This design was run with a modified .lib file in place of the original IHP SG13G2 PDK's. Gate delays, capacitances and power were changed (see the excerpt below), so these are not the results of the original IHP SG13G2. The PDK's .lef, .gds and wire RC files are unchanged.

### src/rtl/sequenciador_de_instrucoes.sv
// Instruction sequencer: word FIFO, 4-step counter, LDI immediate fetch.
// Ports:
//   clock, resetn           clock; asynchronous active-low reset
//   run                     allows a new instruction to start
//   instr_in, instr_valid   source word and its valid strobe
//   instr_ready             FIFO has room this cycle
//   counter                 step: 00 fetch, 01 decode, 10 execute, 11 writeback
//   iin, imm                current instruction and immediate registers
//   busy, stall             step != 00; decode waiting for an LDI immediate
module sequenciador_de_instrucoes #(
   parameter int         DEPTH  = 4,
   parameter logic [2:0] LDI_OP = 3'b101
) (
   input  logic       clock,
   input  logic       resetn,
   input  logic       run,
   input  logic [8:0] instr_in,
   input  logic       instr_valid,
   output logic       instr_ready,
   output logic [1:0] counter,
   output logic [8:0] iin,
   output logic [8:0] imm,
   output logic       busy,
   output logic       stall
);

   localparam int           AW   = $clog2(DEPTH);
   localparam logic [AW:0]  FULL = (AW+1)'(DEPTH);

   typedef enum logic [1:0] {
      S_FETCH  = 2'b00,
      S_DECODE = 2'b01,
      S_EXEC   = 2'b10,
      S_WB     = 2'b11
   } state_t;

   state_t state_q, state_d;

   logic [8:0]    mem [DEPTH];
   logic [AW-1:0] wr_ptr, rd_ptr;
   logic [AW:0]   count;
   logic          push, pop, empty;
   logic          load_iin, load_imm;
   logic          is_ldi;
   logic [8:0]    head;

   assign empty       = (count == '0);
   assign instr_ready = (count != FULL);
   // a full FIFO refuses input even if a pop frees a slot this cycle
   assign push        = instr_valid && instr_ready;
   assign head        = mem[rd_ptr];
   assign is_ldi      = (iin[8:6] == LDI_OP);

   // storage needs no reset: only occupied slots are ever read
   always_ff @(posedge clock) begin
      if (push) begin
         mem[wr_ptr] <= instr_in;
      end
   end

   // pointers are AW bits wide, so they wrap modulo DEPTH
   always_ff @(posedge clock or negedge resetn) begin
      if (!resetn) begin
         wr_ptr <= '0;
         rd_ptr <= '0;
         count  <= '0;
      end else begin
         if (push) begin
            wr_ptr <= wr_ptr + 1'b1;
         end
         if (pop) begin
            rd_ptr <= rd_ptr + 1'b1;
         end
         if (push && !pop) begin
            count <= count + 1'b1;
         end else if (pop && !push) begin
            count <= count - 1'b1;
         end
      end
   end

   always_ff @(posedge clock or negedge resetn) begin
      if (!resetn) begin
         state_q <= S_FETCH;
         iin     <= '0;
         imm     <= '0;
      end else begin
         state_q <= state_d;
         if (load_iin) begin
            iin <= head;
         end
         if (load_imm) begin
            imm <= head;
         end
      end
   end

   // pop decisions use registered occupancy, so a word pushed
   // on this edge is never visible to the FSM until the next one
   always_comb begin
      state_d  = state_q;
      pop      = 1'b0;
      load_iin = 1'b0;
      load_imm = 1'b0;
      unique case (state_q)
         S_FETCH: begin
            if (run && !empty) begin
               pop      = 1'b1;
               load_iin = 1'b1;
               state_d  = S_DECODE;
            end
         end
         S_DECODE: begin
            if (is_ldi) begin
               if (!empty) begin
                  pop      = 1'b1;
                  load_imm = 1'b1;
                  state_d  = S_EXEC;
               end
            end else begin
               state_d = S_EXEC;
            end
         end
         S_EXEC: begin
            state_d = S_WB;
         end
         S_WB: begin
            state_d = S_FETCH;
         end
         default: begin
            state_d = S_FETCH;
         end
      endcase
   end

   assign counter = state_q;
   assign busy    = (state_q != S_FETCH);
   assign stall   = (state_q == S_DECODE) && is_ldi && empty;

endmodule

### config.mk
export PLATFORM = ihp-sg13g2
export DESIGN_NAME = sequenciador_de_instrucoes
export DESIGN_NICKNAME = d
export VERILOG_FILES = /design/src/rtl/sequenciador_de_instrucoes.sv
export SDC_FILE = /design/constraint.sdc
export NUM_CORES = 1
export LEC_CHECK = 0
export ABC_AREA = 1
export BUFFER_PORTS_ARGS = -buffer_cell sg13g2_buf_2
export CAP_MARGIN = 5
export CORE_MARGIN = 20
export CORE_UTILIZATION = 50
export CTS_CLUSTER_DIAMETER = 150
export DETAILED_ROUTE_END_ITERATION = 7
export LIB_FILES = /design/modified/sg13g2_stdcell_typ_1p20V_25C.lib
export PLACE_DENSITY = 0.8
export SKIP_CTS_REPAIR_TIMING = 1
export SYNTH_ARGS = -nofsm -noshare
export SYNTH_HDL_FRONTEND = slang
export SYNTH_SLANG_ARGS = --single-unit
### constraint.sdc
create_clock -name clock -period 1.8 [get_ports clock]
set_input_delay 0.09 -clock clock [delete_from_list [all_inputs] [get_ports clock]]
set_output_delay 0.09 -clock clock [all_outputs]
set_load 0.02 [all_outputs]
### ihp-sg13g2_excerpts/config.mk
# Excerpt of ihp-sg13g2/config.mk
# The design's config.mk overrides what is set with ?=.
export DONT_USE_CELLS += \
sg13g2_lgcp_1 \
sg13g2_sighold \
sg13g2_slgcp_1 \
sg13g2_dfrbp_2
export IO_PLACER_V ?= Metal2
export IO_PLACER_H ?= Metal3
export CORE_MARGIN ?= 17.5
export PLACE_DENSITY ?= 0.65
export MIN_ROUTING_LAYER    ?= Metal2
export MAX_ROUTING_LAYER    ?= Metal5
### ihp-sg13g2_excerpts/tech.lef
# Excerpt of ihp-sg13g2/lef/sg13g2_tech.lef
LAYER Metal1
  TYPE ROUTING ;
  DIRECTION HORIZONTAL ;
  PITCH 0.42 ;
  WIDTH 0.16 ;
END Metal1
LAYER Metal2
  TYPE ROUTING ;
  DIRECTION VERTICAL ;
  PITCH 0.48 ;
  WIDTH 0.20 ;
END Metal2
LAYER Metal3
  TYPE ROUTING ;
  DIRECTION HORIZONTAL ;
  PITCH 0.42 ;
  WIDTH 0.20 ;
END Metal3
LAYER Metal4
  TYPE ROUTING ;
  DIRECTION VERTICAL ;
  PITCH 0.48 ;
  WIDTH 0.20 ;
END Metal4
LAYER Metal5
  TYPE ROUTING ;
  DIRECTION HORIZONTAL ;
  PITCH 0.42 ;
  WIDTH 0.20 ;
END Metal5
# Excerpt of ihp-sg13g2/lef/sg13g2_stdcell.lef
SITE CoreSite
  CLASS CORE ;
  SIZE 0.48 BY 3.78 ;
END CoreSite
### ihp-sg13g2_excerpts/setRC.tcl
# Excerpt of ihp-sg13g2/setRC.tcl
# Resistance in kohm and capacitance in pF, per um of wire. Final timing uses extracted values instead.
set_layer_rc -layer Metal2 -resistance 2.53519E-03 -capacitance 1.69121E-04
set_layer_rc -layer Metal3 -resistance 1.54329E-03 -capacitance 1.82832E-04
set_layer_rc -layer Metal4 -resistance 6.31424E-04 -capacitance 1.66454E-04
set_layer_rc -layer Metal5 -resistance 6.84051E-04 -capacitance 8.57431E-05
set_wire_rc -signal -resistance 2.07259E-03 -capacitance 1.73072E-04
set_wire_rc -clock -resistance 2.48603E-03 -capacitance 1.44812E-04
### ihp-sg13g2_excerpts/modified/cells.lib
/* Modified .lib (not the original IHP SG13G2 values) */
/* An excerpt, not the whole library; the values are the modified ones that the flow read. It holds,
   for a selection of cell families, the type with the most total area after synthesis (run 1). Some
   cells of the worst setup path after synthesis (run 1) are included. Delay tables are given for
   some arcs of that path, cut to the rows and columns near its slews and loads. Of an arc's
   conditions, only those that set its delay on the path are kept. Further tables are examples, with
   their first few index points only. Everything else is left out. */
/* /design/modified/sg13g2_stdcell_typ_1p20V_25C.lib (modified) */
library (sg13g2_stdcell_typ_1p20V_25C) {
  delay_model : table_lookup;
  capacitive_load_unit (1,pf);
  leakage_power_unit : "1pW";
  time_unit : "1ns";
  voltage_unit : "1V";
  nom_voltage : 1.2;
  power_lut_template (POWER_7x7ds1) {
    variable_1 : input_transition_time;
    variable_2 : total_output_net_capacitance;
  }
  lu_table_template (TIMING_DELAY_7x7ds1) {
    variable_1 : input_net_transition;
    variable_2 : total_output_net_capacitance;
  }
  power_lut_template (passive_POWER_7x1ds1) {
    variable_1 : input_transition_time;
  }
  cell (sg13g2_a21oi_1) {
    area : 9.072;
    cell_leakage_power : 295.351;
    pin (Y) {
      direction : "output";
      function : "!((A1*A2)+B1)";
      timing () {
        related_pin : "A1";
        timing_sense : negative_unate;
        timing_type : combinational;
        cell_rise (TIMING_DELAY_7x7ds1) {
          index_1 ("0.0186, 0.0966, 0.174");
          index_2 ("0.001, 0.0234, 0.039");
          values ( \
            "0.0408119, 0.155472, 0.2338", \
            "0.0632036, 0.183711, 0.262409", \
            "0.0754608, 0.207453, 0.287152" \
          );
        }
      }
    }
    pin (A1) {
      direction : "input";
      capacitance : 0.00286322;
    }
    pin (A2) {
      direction : "input";
      capacitance : 0.00289702;
    }
    pin (B1) {
      direction : "input";
      capacitance : 0.00273438;
    }
  }
  cell (sg13g2_and3_1) {
    area : 12.7008;
    cell_leakage_power : 250.792;
    pin (X) {
      direction : "output";
      function : "(A*B*C)";
      timing () {
        related_pin : "A";
        timing_sense : positive_unate;
        timing_type : combinational;
        cell_rise (TIMING_DELAY_7x7ds1) {
          index_1 ("0.0186, 0.0966");
          index_2 ("0.001, 0.0234, 0.039");
          values ( \
            "0.0485462, 0.0893743, 0.113114", \
            "0.065718, 0.106822, 0.130717" \
          );
        }
      }
    }
    pin (A) {
      direction : "input";
      capacitance : 0.00240893;
    }
    pin (B) {
      direction : "input";
      capacitance : 0.00238869;
    }
    pin (C) {
      direction : "input";
      capacitance : 0.00239636;
    }
  }
  cell (sg13g2_buf_4) {
    area : 14.5152;
    cell_leakage_power : 907.482;
    pin (X) {
      direction : "output";
      function : "A";
      timing () {
        related_pin : "A";
        timing_sense : positive_unate;
        timing_type : combinational;
        cell_rise (TIMING_DELAY_7x7ds1) {
          index_1 ("0.0186, 0.0966, 0.174");
          index_2 ("0.001, 0.0936, 0.156");
          values ( \
            "0.0581074, 0.120107, 0.156205", \
            "0.0923008, 0.15527, 0.191181", \
            "0.116497, 0.181494, 0.217266" \
          );
        }
      }
    }
    pin (A) {
      direction : "input";
      capacitance : 0.0029247;
    }
  }
  cell (sg13g2_dfrbpq_1) {
    area : 48.9888;
    cell_leakage_power : 1470.29;
    pin (Q) {
      direction : "output";
      function : "IQ";
      timing () {
        related_pin : "CLK";
        timing_sense : non_unate;
        timing_type : rising_edge;
        cell_rise (TIMING_DELAY_7x7ds1) {
          index_1 ("0.0186, 0.0966");
          index_2 ("0.0234, 0.039");
          values ( \
            "0.130718, 0.156274", \
            "0.153224, 0.178849" \
          );
        }
      }
    }
    pin (CLK) {
      direction : "input";
      capacitance : 0.00238192;
      internal_power () {
        rise_power (passive_POWER_7x1ds1) {
          index_1 ("0.0186, 0.0966");
          values ( \
            "0.0125934, 0.012153" \
          );
        }
      }
    }
    pin (D) {
      direction : "input";
      capacitance : 0.00122087;
    }
    pin (RESET_B) {
      direction : "input";
      capacitance : 0.00437453;
    }
    ff (IQ,IQN) {
      clear : "RESET_B'";
      clocked_on : "CLK";
      next_state : "D";
    }
  }
  cell (sg13g2_inv_1) {
    area : 5.4432;
    cell_leakage_power : 144.277;
    pin (Y) {
      direction : "output";
      function : "!(A)";
      timing () {
        related_pin : "A";
        timing_sense : negative_unate;
        timing_type : combinational;
        cell_fall (TIMING_DELAY_7x7ds1) {
          index_1 ("0.0186, 0.0966");
          index_2 ("0.001, 0.0234");
          values ( \
            "0.0151117, 0.0548326", \
            "0.03016, 0.089566" \
          );
        }
      }
    }
    pin (A) {
      direction : "input";
      capacitance : 0.0029248;
    }
  }
  cell (sg13g2_mux2_1) {
    area : 18.144;
    cell_leakage_power : 381.825;
    pin (X) {
      direction : "output";
      function : "(!S*A0)+(S*A1)";
      timing () {
        related_pin : "S";
        timing_sense : negative_unate;
        timing_type : combinational;
        when : "(A0 * !A1)";
        cell_fall (TIMING_DELAY_7x7ds1) {
          index_1 ("0.0186, 0.0966, 0.174");
          index_2 ("0.001, 0.0234");
          values ( \
            "0.0679174, 0.100295", \
            "0.0842761, 0.116619", \
            "0.0947003, 0.126985" \
          );
        }
      }
    }
    pin (A0) {
      direction : "input";
      capacitance : 0.00266933;
    }
    pin (A1) {
      direction : "input";
      capacitance : 0.00276923;
    }
    pin (S) {
      direction : "input";
      capacitance : 0.0048483;
    }
  }
  cell (sg13g2_nand2_1) {
    area : 7.2576;
    cell_leakage_power : 193.365;
    pin (Y) {
      direction : "output";
      function : "!(A*B)";
      timing () {
        related_pin : "A";
        timing_sense : negative_unate;
        timing_type : combinational;
        cell_rise (TIMING_DELAY_7x7ds1) {
          index_1 ("0.0186, 0.0966, 0.174, 0.3294");
          index_2 ("0.001, 0.0234, 0.039");
          values ( \
            "0.0181744, 0.0694882, 0.104077", \
            "0.0349645, 0.10361, 0.139433", \
            "0.0433434, 0.130646, 0.170747", \
            "0.0538679, 0.172548, 0.222894" \
          );
        }
      }
      internal_power () {
        related_pin : "B";
        rise_power (POWER_7x7ds1) {
          index_1 ("0.0186, 0.0966");
          index_2 ("0.001, 0.0234, 0.039");
          values ( \
            "0.00268541, 0.00288852, 0.00285454", \
            "0.0024754, 0.00270112, 0.00270827" \
          );
        }
      }
    }
    pin (A) {
      direction : "input";
      capacitance : 0.00210673;
    }
    pin (B) {
      direction : "input";
      capacitance : 0.00217403;
    }
  }
  cell (sg13g2_nand3_1) {
    area : 9.072;
    pin (Y) {
      direction : "output";
      function : "!(A*B*C)";
      timing () {
        related_pin : "C";
        timing_sense : negative_unate;
        timing_type : combinational;
        cell_fall (TIMING_DELAY_7x7ds1) {
          index_1 ("0.0186, 0.0966, 0.174");
          index_2 ("0.001, 0.0234, 0.039");
          values ( \
            "0.0457209, 0.15401, 0.228354", \
            "0.0663143, 0.17901, 0.253753", \
            "0.0799112, 0.200146, 0.275874" \
          );
        }
      }
    }
    pin (A) {
      direction : "input";
      capacitance : 0.00210223;
    }
    pin (B) {
      direction : "input";
      capacitance : 0.00219693;
    }
    pin (C) {
      direction : "input";
      capacitance : 0.00217479;
    }
  }
  cell (sg13g2_nor2_1) {
    area : 7.2576;
    cell_leakage_power : 241.307;
    pin (Y) {
      direction : "output";
      function : "!(A+B)";
      timing () {
        related_pin : "B";
        timing_sense : negative_unate;
        timing_type : combinational;
        cell_rise (TIMING_DELAY_7x7ds1) {
          index_1 ("0.0186, 0.0966");
          index_2 ("0.001, 0.0234");
          values ( \
            "0.0333171, 0.157811", \
            "0.0548192, 0.190997" \
          );
        }
      }
    }
    pin (A) {
      direction : "input";
      capacitance : 0.00291905;
    }
    pin (B) {
      direction : "input";
      capacitance : 0.0028023;
    }
  }
  cell (sg13g2_o21ai_1) {
    area : 9.072;
    cell_leakage_power : 316.6;
    pin (Y) {
      direction : "output";
      function : "!((A1+A2)*B1)";
      timing () {
        related_pin : "A1";
        timing_sense : negative_unate;
        timing_type : combinational;
        cell_rise (TIMING_DELAY_7x7ds1) {
          index_1 ("0.0186, 0.0966, 0.174");
          index_2 ("0.001, 0.0234");
          values ( \
            "0.0601573, 0.201264", \
            "0.0858135, 0.230429", \
            "0.102496, 0.255389" \
          );
        }
      }
      internal_power () {
        related_pin : "B1";
        rise_power (POWER_7x7ds1) {
          index_1 ("0.0186, 0.0966, 0.174");
          index_2 ("0.001, 0.0234, 0.039");
          values ( \
            "0.00203685, 0.00265452, 0.00264535", \
            "0.00185239, 0.00237064, 0.00241751", \
            "0.00203072, 0.00219666, 0.00236066" \
          );
        }
      }
    }
    pin (A1) {
      direction : "input";
      capacitance : 0.00229265;
    }
    pin (A2) {
      direction : "input";
      capacitance : 0.00227161;
    }
    pin (B1) {
      direction : "input";
      capacitance : 0.00218255;
    }
  }
  cell (sg13g2_tiehi) {
    area : 7.2576;
    cell_leakage_power : 98.7124;
    pin (L_HI) {
      direction : "output";
      function : "1";
    }
  }
  cell (sg13g2_xnor2_1) {
    area : 14.5152;
    cell_leakage_power : 551.191;
    pin (Y) {
      direction : "output";
      function : "!(A^B)";
      timing () {
        related_pin : "B";
        timing_sense : non_unate;
        timing_type : combinational;
        cell_rise (TIMING_DELAY_7x7ds1) {
          index_1 ("0.0186, 0.0966");
          index_2 ("0.001, 0.0234");
          values ( \
            "0.0311124, 0.118939", \
            "0.0497898, 0.142707" \
          );
        }
      }
    }
    pin (A) {
      direction : "input";
      capacitance : 0.00427256;
    }
    pin (B) {
      direction : "input";
      capacitance : 0.00386712;
    }
  }
}
(results with the modified .lib)
---- Cells and area after synthesis (run 1), for the excerpt's cell types ----
cells by type
  cell              number  total area (um^2)
  dfrbpq_1          63      3086.3
  nand2_1           62      450.0
  o21ai_1           38      344.7
  mux2_1            18      326.6
  a21oi_1           18      163.3
  inv_1             22      119.8
  xnor2_1           7       101.6
  nand3_1           7       63.5
  buf_4             4       58.1
  nor2_1            3       21.8
  and3_1            1       12.7
  tiehi             1       7.3
  other types (10)  27      304.5
  all cells         271     5060.0

---- Cell delays on the worst setup path before layout (run 1) ----
Ideal clock, no wire load.
launch
  path type ............................... reg2reg
  clock arrival at the launching flip-flop .. 0.0000 ns
arcs
  cell      timing arc  transitions   input slew (ns)  fanout  load capacitance (pF)  cell delay (ns)
  dfrbpq_1  CLK -> Q    rise -> rise  0.0000           4       0.0280                 0.1329
  inv_1     A -> Y      rise -> fall  0.0717           2       0.0070                 0.0395
  nor2_1    B -> Y      fall -> rise  0.0285           2       0.0045                 0.0559
  nand3_1   C -> Y      rise -> fall  0.0557           4       0.0119                 0.1093
  nand2_1   A -> Y      fall -> rise  0.0975           4       0.0120                 0.0690
  xnor2_1   B -> Y      rise -> rise  0.0596           2       0.0089                 0.0727
  mux2_1    S -> X      rise -> fall  0.0714           1       0.0012                 0.0793
end of the path
  arrival ................................. 0.5586 ns
  data required time ...................... 1.7316 ns
  path slack .............................. 1.1730 ns

(results with the modified .lib)
==> impl_metrics.ini, run 1 <==
[status]
status = finished, violations left
violations = fanout limit

[worst_hold_path]
holdPathStages = 3
hold_class = in -> reg

[layout]
fin_util_pct = 64.0
layout.nets = 384
drive_above_1_share_pct = 16.2
antennaDiodeCount = 0
layout_commonest_cell = dfrbpq_1
seq_area_sq_um = 3090
multiInputGateArea_sq_um = 1700
nFillCells = 454
syn2layout_area_growth_pct = 19.8
most-common-layout-cells = 63 x dfrbpq_1, 62 x nand2_1, 38 x o21ai_1, 36 x tiehi, 35 x buf_2

[power_and_ir_drop]
total_power_mw = 5.82
peakVddDrop_mv = 13.2
cellPowerDensity_nw_per_um2 = 959
p_leak_nw = 507

[route]
vias = 2053
drt_first_iter_violations = 105
wl_per_cell_microns = 22.2
route.detailed.drc = 0
totalWireLength_microns = 8210
ant_nets = 0
first_pass_iters = 4
viasPerCell = 5.55

[sta]
slew_violations = 0
drv_fanout = 1
period_minus_slack_ns = 0.831
max_freq_mhz = 1200
setup_viol = 0
period_share_pct = 46.1
rsz0062_at_grt = false
maxSlewHeadroom_pct = 92.9
hold_viol = 0
worst_pin_slew_ns = 0.178
fin_tns_setup_ns = 0
skew_ns = 0.00528

[clock_tree]
clock-sinks = 63
cts_inserted_buffers = 17
clockRootBuffer = buf_4
htreeDepth = 4
clkLatencyLatePin_ns = 0.24
cts_tree = done
clk_pin_slew_worst_paths_ns = 0.02
cts_max_path_buffers = 2

[synthesis]
synth_area_per_cell_sq_um = 18.7
synth-seq-area-share_pct = 61.0
synth_warnings = 1
ys_seq_elements = 63
synthXorXnorAreaFrac_pct = 2.58
synth_comb_area_leader = simple AND/OR/NAND/NOR gates
synth_compound_area_share_pct = 12.0
synthMuxAreaShare_pct = 6.45
synth-simple-area-share_pct = 12.5
syn_area_sq_um = 5060
synth_cell_types = 22
synthCells = 271

[placed_design]
numPortBuffers = 35
gp_congestion = 0.501
hpwlAfterDp_microns = 6310

[global_routing]
grt_max_degree = 17
antenna_found_initial = 0
metal4_usage_pct = 0.0238
grt_overflow = 0
grt_usage_pct = 6.03
metal3_usage_pct = 10.4
grt_use_metal2_pct = 14.1
grt_pass1_vias = 2011
grt_busiest_layer = Metal2
grt_pass1_wl_microns = 12800

[floorplan]
chipHeight_microns = 141
start_util_pct = 53.4
core_area_sq_um = 9480
pin_count = 36
die_area_sq_um = 19800
tapCellCount = 0
die_x_microns = 141
rows = 25

[job]
drv_cap = 0

[worst_setup_path]
cp_max_fo = 8
critPathKind = in -> reg
reg2regPathDepth = 8
worstSetupEndpointType = flip-flop
arrival_ns = 0.99
critPathRequiredTime_ns = 1.96
start_kind = input port
[power by group]
group | total, mW | internal [mW] | switching (mW)
Clock | 1.06 | 0.730 | 0.330
Combinational | 1.34 | 0.632 | 0.707
Sequential | 3.42 | 3.18 | 0.234
Total | 5.82 | 4.55 | 1.27
[cell usage after synthesis]
cell type | instances | area share (%)
buf_8 | 2 | 0.93
buf_2 | 1 | 0.18
o21ai_1 | 38 | 6.8
dfrbpq_1 | 63 | 61
inv_1 | 22 | 2.4
and3_1 | 1 | 0.25
mux2_1 | 18 | 6.5
tiehi | 1 | 0.14
nand3_1 | 7 | 1.3
xnor2_1 | 7 | 2.0
buf_1 | 3 | 0.43
nor2_2 | 2 | 0.43
nor2b_1 | 1 | 0.18
nor2_1 | 3 | 0.43
buf_4 | 4 | 1.1
a22oi_1 | 9 | 1.9
nand4_1 | 1 | 0.22
nand2_2 | 4 | 0.86
inv_2 | 2 | 0.29
nand2_1 | 62 | 8.9
a21oi_1 | 18 | 3.2
xor2_1 | 2 | 0.57
[metrics by stage]
| step | instance area, sq um | worst slack [ns] | instances | hold slack, ns |
|---|---|---|---|---|
| 3_5_place_dp | 5630 | 1.00 | 350 | 0.161 |
| 6_report | 6060 | 0.969 | 370 | 0.0210 |
| 3_3_place_gp | 5630 | 1.03 | 350 | 0.158 |
| 2_1_floorplan | 5310 | 1.17 | 306 | 0.147 |
| 5_1_grt | 6060 | 0.885 | 370 | 0.00487 |
| 4_1_cts | 6030 | 0.981 | 368 | 0.00114 |
[worst max-delay path, cell delays in order]
cell and delay (ns):
dlygate4sd3_1 0.29, buf_2 0.06, nand2_2 0.07, inv_1 0.06, nand3_1 0.12, buf_1 0.12, buf_1 0.09, o21ai_1 0.08
[path summary, 6_finish.rpt]
kind / start / to / slack (ns)
max: instr_valid / mem[2][8]$_DFFE_PP_ / 0.97
min in group asynchronous: resetn / iin[8]$_DFFE_PN0P_ / 0.31
max reg2reg: count[1]$_DFFE_PN0P_ / mem[2][8]$_DFFE_PP_ / 0.99
max in group asynchronous: resetn / count[2]$_DFFE_PN0P_ / 1.29
min: instr_in[0] / mem[2][0]$_DFFE_PP_ / 0.02
min reg2reg: wr_ptr[0]$_DFFE_PN0P_ / wr_ptr[0]$_DFFE_PN0P_ / 0.16
[registers in the layout, summed over array words and instances, names as in the netlist]
signal	count
count	3
counter	2
iin	9
imm	9
mem	36
rd_ptr	2
wr_ptr	2
[routing by layer]
| layer | routed length, microns | vias to the layer above | share of wire (%) |
|---|---|---|---|
| Metal4 | 204 | 0 | 2.5 |
| Metal1 | - | 1118 | - |
| Metal2 | 4030 | 895 | 49 |
| Metal5 | 0 | - | 0 |
| Metal3 | 3980 | 40 | 48 |
[cell families (layout without fill, tap and decap cells)]
group           count (synthesis)  after routing
other cells                     1             36
compound gates                 65             65
simple gates                   81             81
mux                            18             18
flops                          63             63
xor+xnor                        9              9
buf+inv                        34             98
[final cells by class]
| class | count | share of cell area, % |
|---|---|---|
| timing repair buffer | 56 | 8.05 |
| clock buffer | 17 | 6.46 |
| multi-input combinational | 173 | 28.0 |
| tie | 36 | 4.31 |
| sequential | 63 | 50.9 |
| inverter | 24 | 2.21 |
| clock inverter | 1 | 0.0898 |
Power figures use the tool's default switching activity.
==> inputs of run 2 (changes only) <==
==> constraint.sdc (replaced) <==
create_clock -name clock -period 0.8 [get_ports clock]
set_input_delay 0.04 -clock clock [delete_from_list [all_inputs] [get_ports clock]]
set_output_delay 0.04 -clock clock [all_outputs]
set_load 0.02 [all_outputs]
(results with the modified .lib)
==> run 2 against run 1 <==
Against the previous run:
- the flow finishes with violations (fanout limit, setup timing)
- register-to-register slack got worse by 1.0 ns
- power rose by 130%
- sequential cell count did not move
- first-iteration DRC count rose by 44%
- design area rose by 4.9%
- worst hold slack improved by 0.14 ns
==> impl_metrics.ini, run 2 (synthesized netlist as in run 1, its figures left out) <==
[status]
status = finished, violations left
violations = fanout limit, setup timing

[route]
wl_per_cell_microns = 21.5
metal2_length_microns = 4380
vias = 2099
viasPerCell = 5.33
wl_metal3_microns = 3950
ant_nets = 0
route.detailed.drc = 0
first_pass_iters = 4
totalWireLength_microns = 8480
drt_first_iter_violations = 151
dr_wl_metal4_microns = 152

[floorplan]
pin_count = 36
start_util_pct = 53.4
chipHeight_microns = 141
core_area_sq_um = 9480
tapCellCount = 0
die_area_sq_um = 19800
die_x_microns = 141
rows = 25

[worst_setup_path]
cp.buffers_inverters = 7
crit_chain = nor2_2, buf_1, buf_1, buf_1, buf_1, buf_1, buf_1, buf_1, nand3_1, nand2_1, xnor2_1
critPathSlowestCell = dfrbpq_2
r2r_setup_slack_ns = -0.007
critPathKind = reg -> reg
critPathMostFrequentCell = buf_1
worstSetupEndpointType = flip-flop
start_kind = flip-flop
path_delay_family = buffers and inverters
worstReg2RegEnd = count[2]$_DFFE_PN0P_
arrival_ns = 0.97
reg2regPathDepth = 11
cp_slowest_stage_delay_ns = 0.11
regToRegStartpoint = count[1]$_DFFE_PN0P_
critPathRequiredTime_ns = 0.97
cp_max_fo = 4

[clock_tree]
clock-sinks = 63
clkLatencyLatePin_ns = 0.24
clk_pin_slew_worst_paths_ns = 0.02
cts_tree = done
cts_max_path_buffers = 2
htreeDepth = 4
clockRootBuffer = buf_4
cts_inserted_buffers = 17

[placed_design]
hpwlAfterDp_microns = 6330
gp_congestion = 0.509
dp_slack_ns = 0.0536
placed_area_sq_um = 5660
numPortBuffers = 35

[worst_hold_path]
hold_end = wr_ptr[0]$_DFFE_PN0P_
hold_class = reg -> reg
holdPathStages = 1
min_from = wr_ptr[0]$_DFFE_PN0P_

[global_routing]
grt_max_degree = 17
grt_pass1_vias = 2038
grt_pass1_wl_microns = 12600
grt_usage_pct = 5.81
antenna_found_initial = 0
grt_overflow = 0

[layout]
seq_area_sq_um = 3090
syn2layout_area_growth_pct = 25.7
reg_top3 = mem: 36 flops, iin: 9 flops, imm: 9 flops
most-common-layout-cells = 62 x dfrbpq_1, 61 x nand2_1, 39 x buf_2, 38 x o21ai_1, 36 x tiehi
nFillCells = 442
multiInputGateArea_sq_um = 1700
drive_above_1_share_pct = 17.3
layout_commonest_cell = dfrbpq_1
antennaDiodeCount = 0
stdcell_area_sq_um = 6360
largest_reg_flops = 36
top_register = mem
layout.nets = 408

[power_and_ir_drop]
cellPowerDensity_nw_per_um2 = 2090
p_leak_nw = 488
total_power_mw = 13.3
peakVddDrop_mv = 25.0

[sta]
period_share_pct = 101
hold_viol = 0
whs_ns = 0.158
maxSlewHeadroom_pct = 94.8
setup_ws_ns = -0.00683
skew_ns = 0.00168
worst_pin_slew_ns = 0.131
fin_tns_setup_ns = -0.00683
slew_violations = 0
setup_viol = 1
max_freq_mhz = 1240
drv_fanout = 1
period_minus_slack_ns = 0.807

[job]
drv_cap = 0
-- run 2: changes by cell type in the layout (fill, tap and decap cells not counted), sizes merged --
| cell | change |
|---|---|
| buf | +14 |
| dlygate4sd3 | +10 |
-- run 2: worst register-to-register path: cells and delay by family (launching register included) --
kind | cells | stage delay [ns]
buffers and inverters | 7 | 0.40
AND/OR/NAND/NOR | 3 | 0.19
flip-flops | 1 | 0.11
XOR/XNOR | 1 | 0.05
-- run 2: routing by layer --
| metal | vias to the layer above | part of all wire (%) | track usage [%] |
|---|---|---|---|
| Metal3 | 36 | 47 | 10.4 |
| Metal1 | 1166 | - | - |
| Metal5 | - | 0 | 0 |
| Metal4 | 0 | 1.8 | 0 |
| Metal2 | 897 | 52 | 13.1 |
-- run 2: final cells by class --
class | count | area share (%)
inverters | 24 | 2.14
flip-flops and latches | 63 | 48.6
multi-input cells | 173 | 26.7
repair buffers | 80 | 12.2
tie cells | 36 | 4.11
clock buffers | 17 | 6.16
clock inverters | 1 | 0.0856
-- run 2: worst max-delay path by stage --
stage / from / to / cells past startpoint
CTS: count[0]$_DFFE_PN0P_ / stall / 6
floorplan: counter[0]$_DFFE_PN0P_ / count[1]$_DFFE_PN0P_ / 6
detailed placement: count[0]$_DFFE_PN0P_ / mem[2][3]$_DFFE_PP_ / 7
finish: count[1]$_DFFE_PN0P_ / count[2]$_DFFE_PN0P_ / 11
global route: count[1]$_DFFE_PN0P_ / count[2]$_DFFE_PN0P_ / 11
global placement: count[0]$_DFFE_PN0P_ / mem[2][4]$_DFFE_PP_ / 7
-- run 2: stage by stage --
stage / instances / utilization (%)
2_1_floorplan: 306 / -
3_3_place_gp: 353 / 59.7
3_5_place_dp: 353 / 59.7
4_1_cts: 371 / 63.9
5_1_grt: 394 / 67.1
6_report: 394 / 67.1
-- run 2: power by group --
part	switching (mW)	internal, mW
logic	1.65	1.56
clock network	0.718	1.64
registers	0.530	7.17
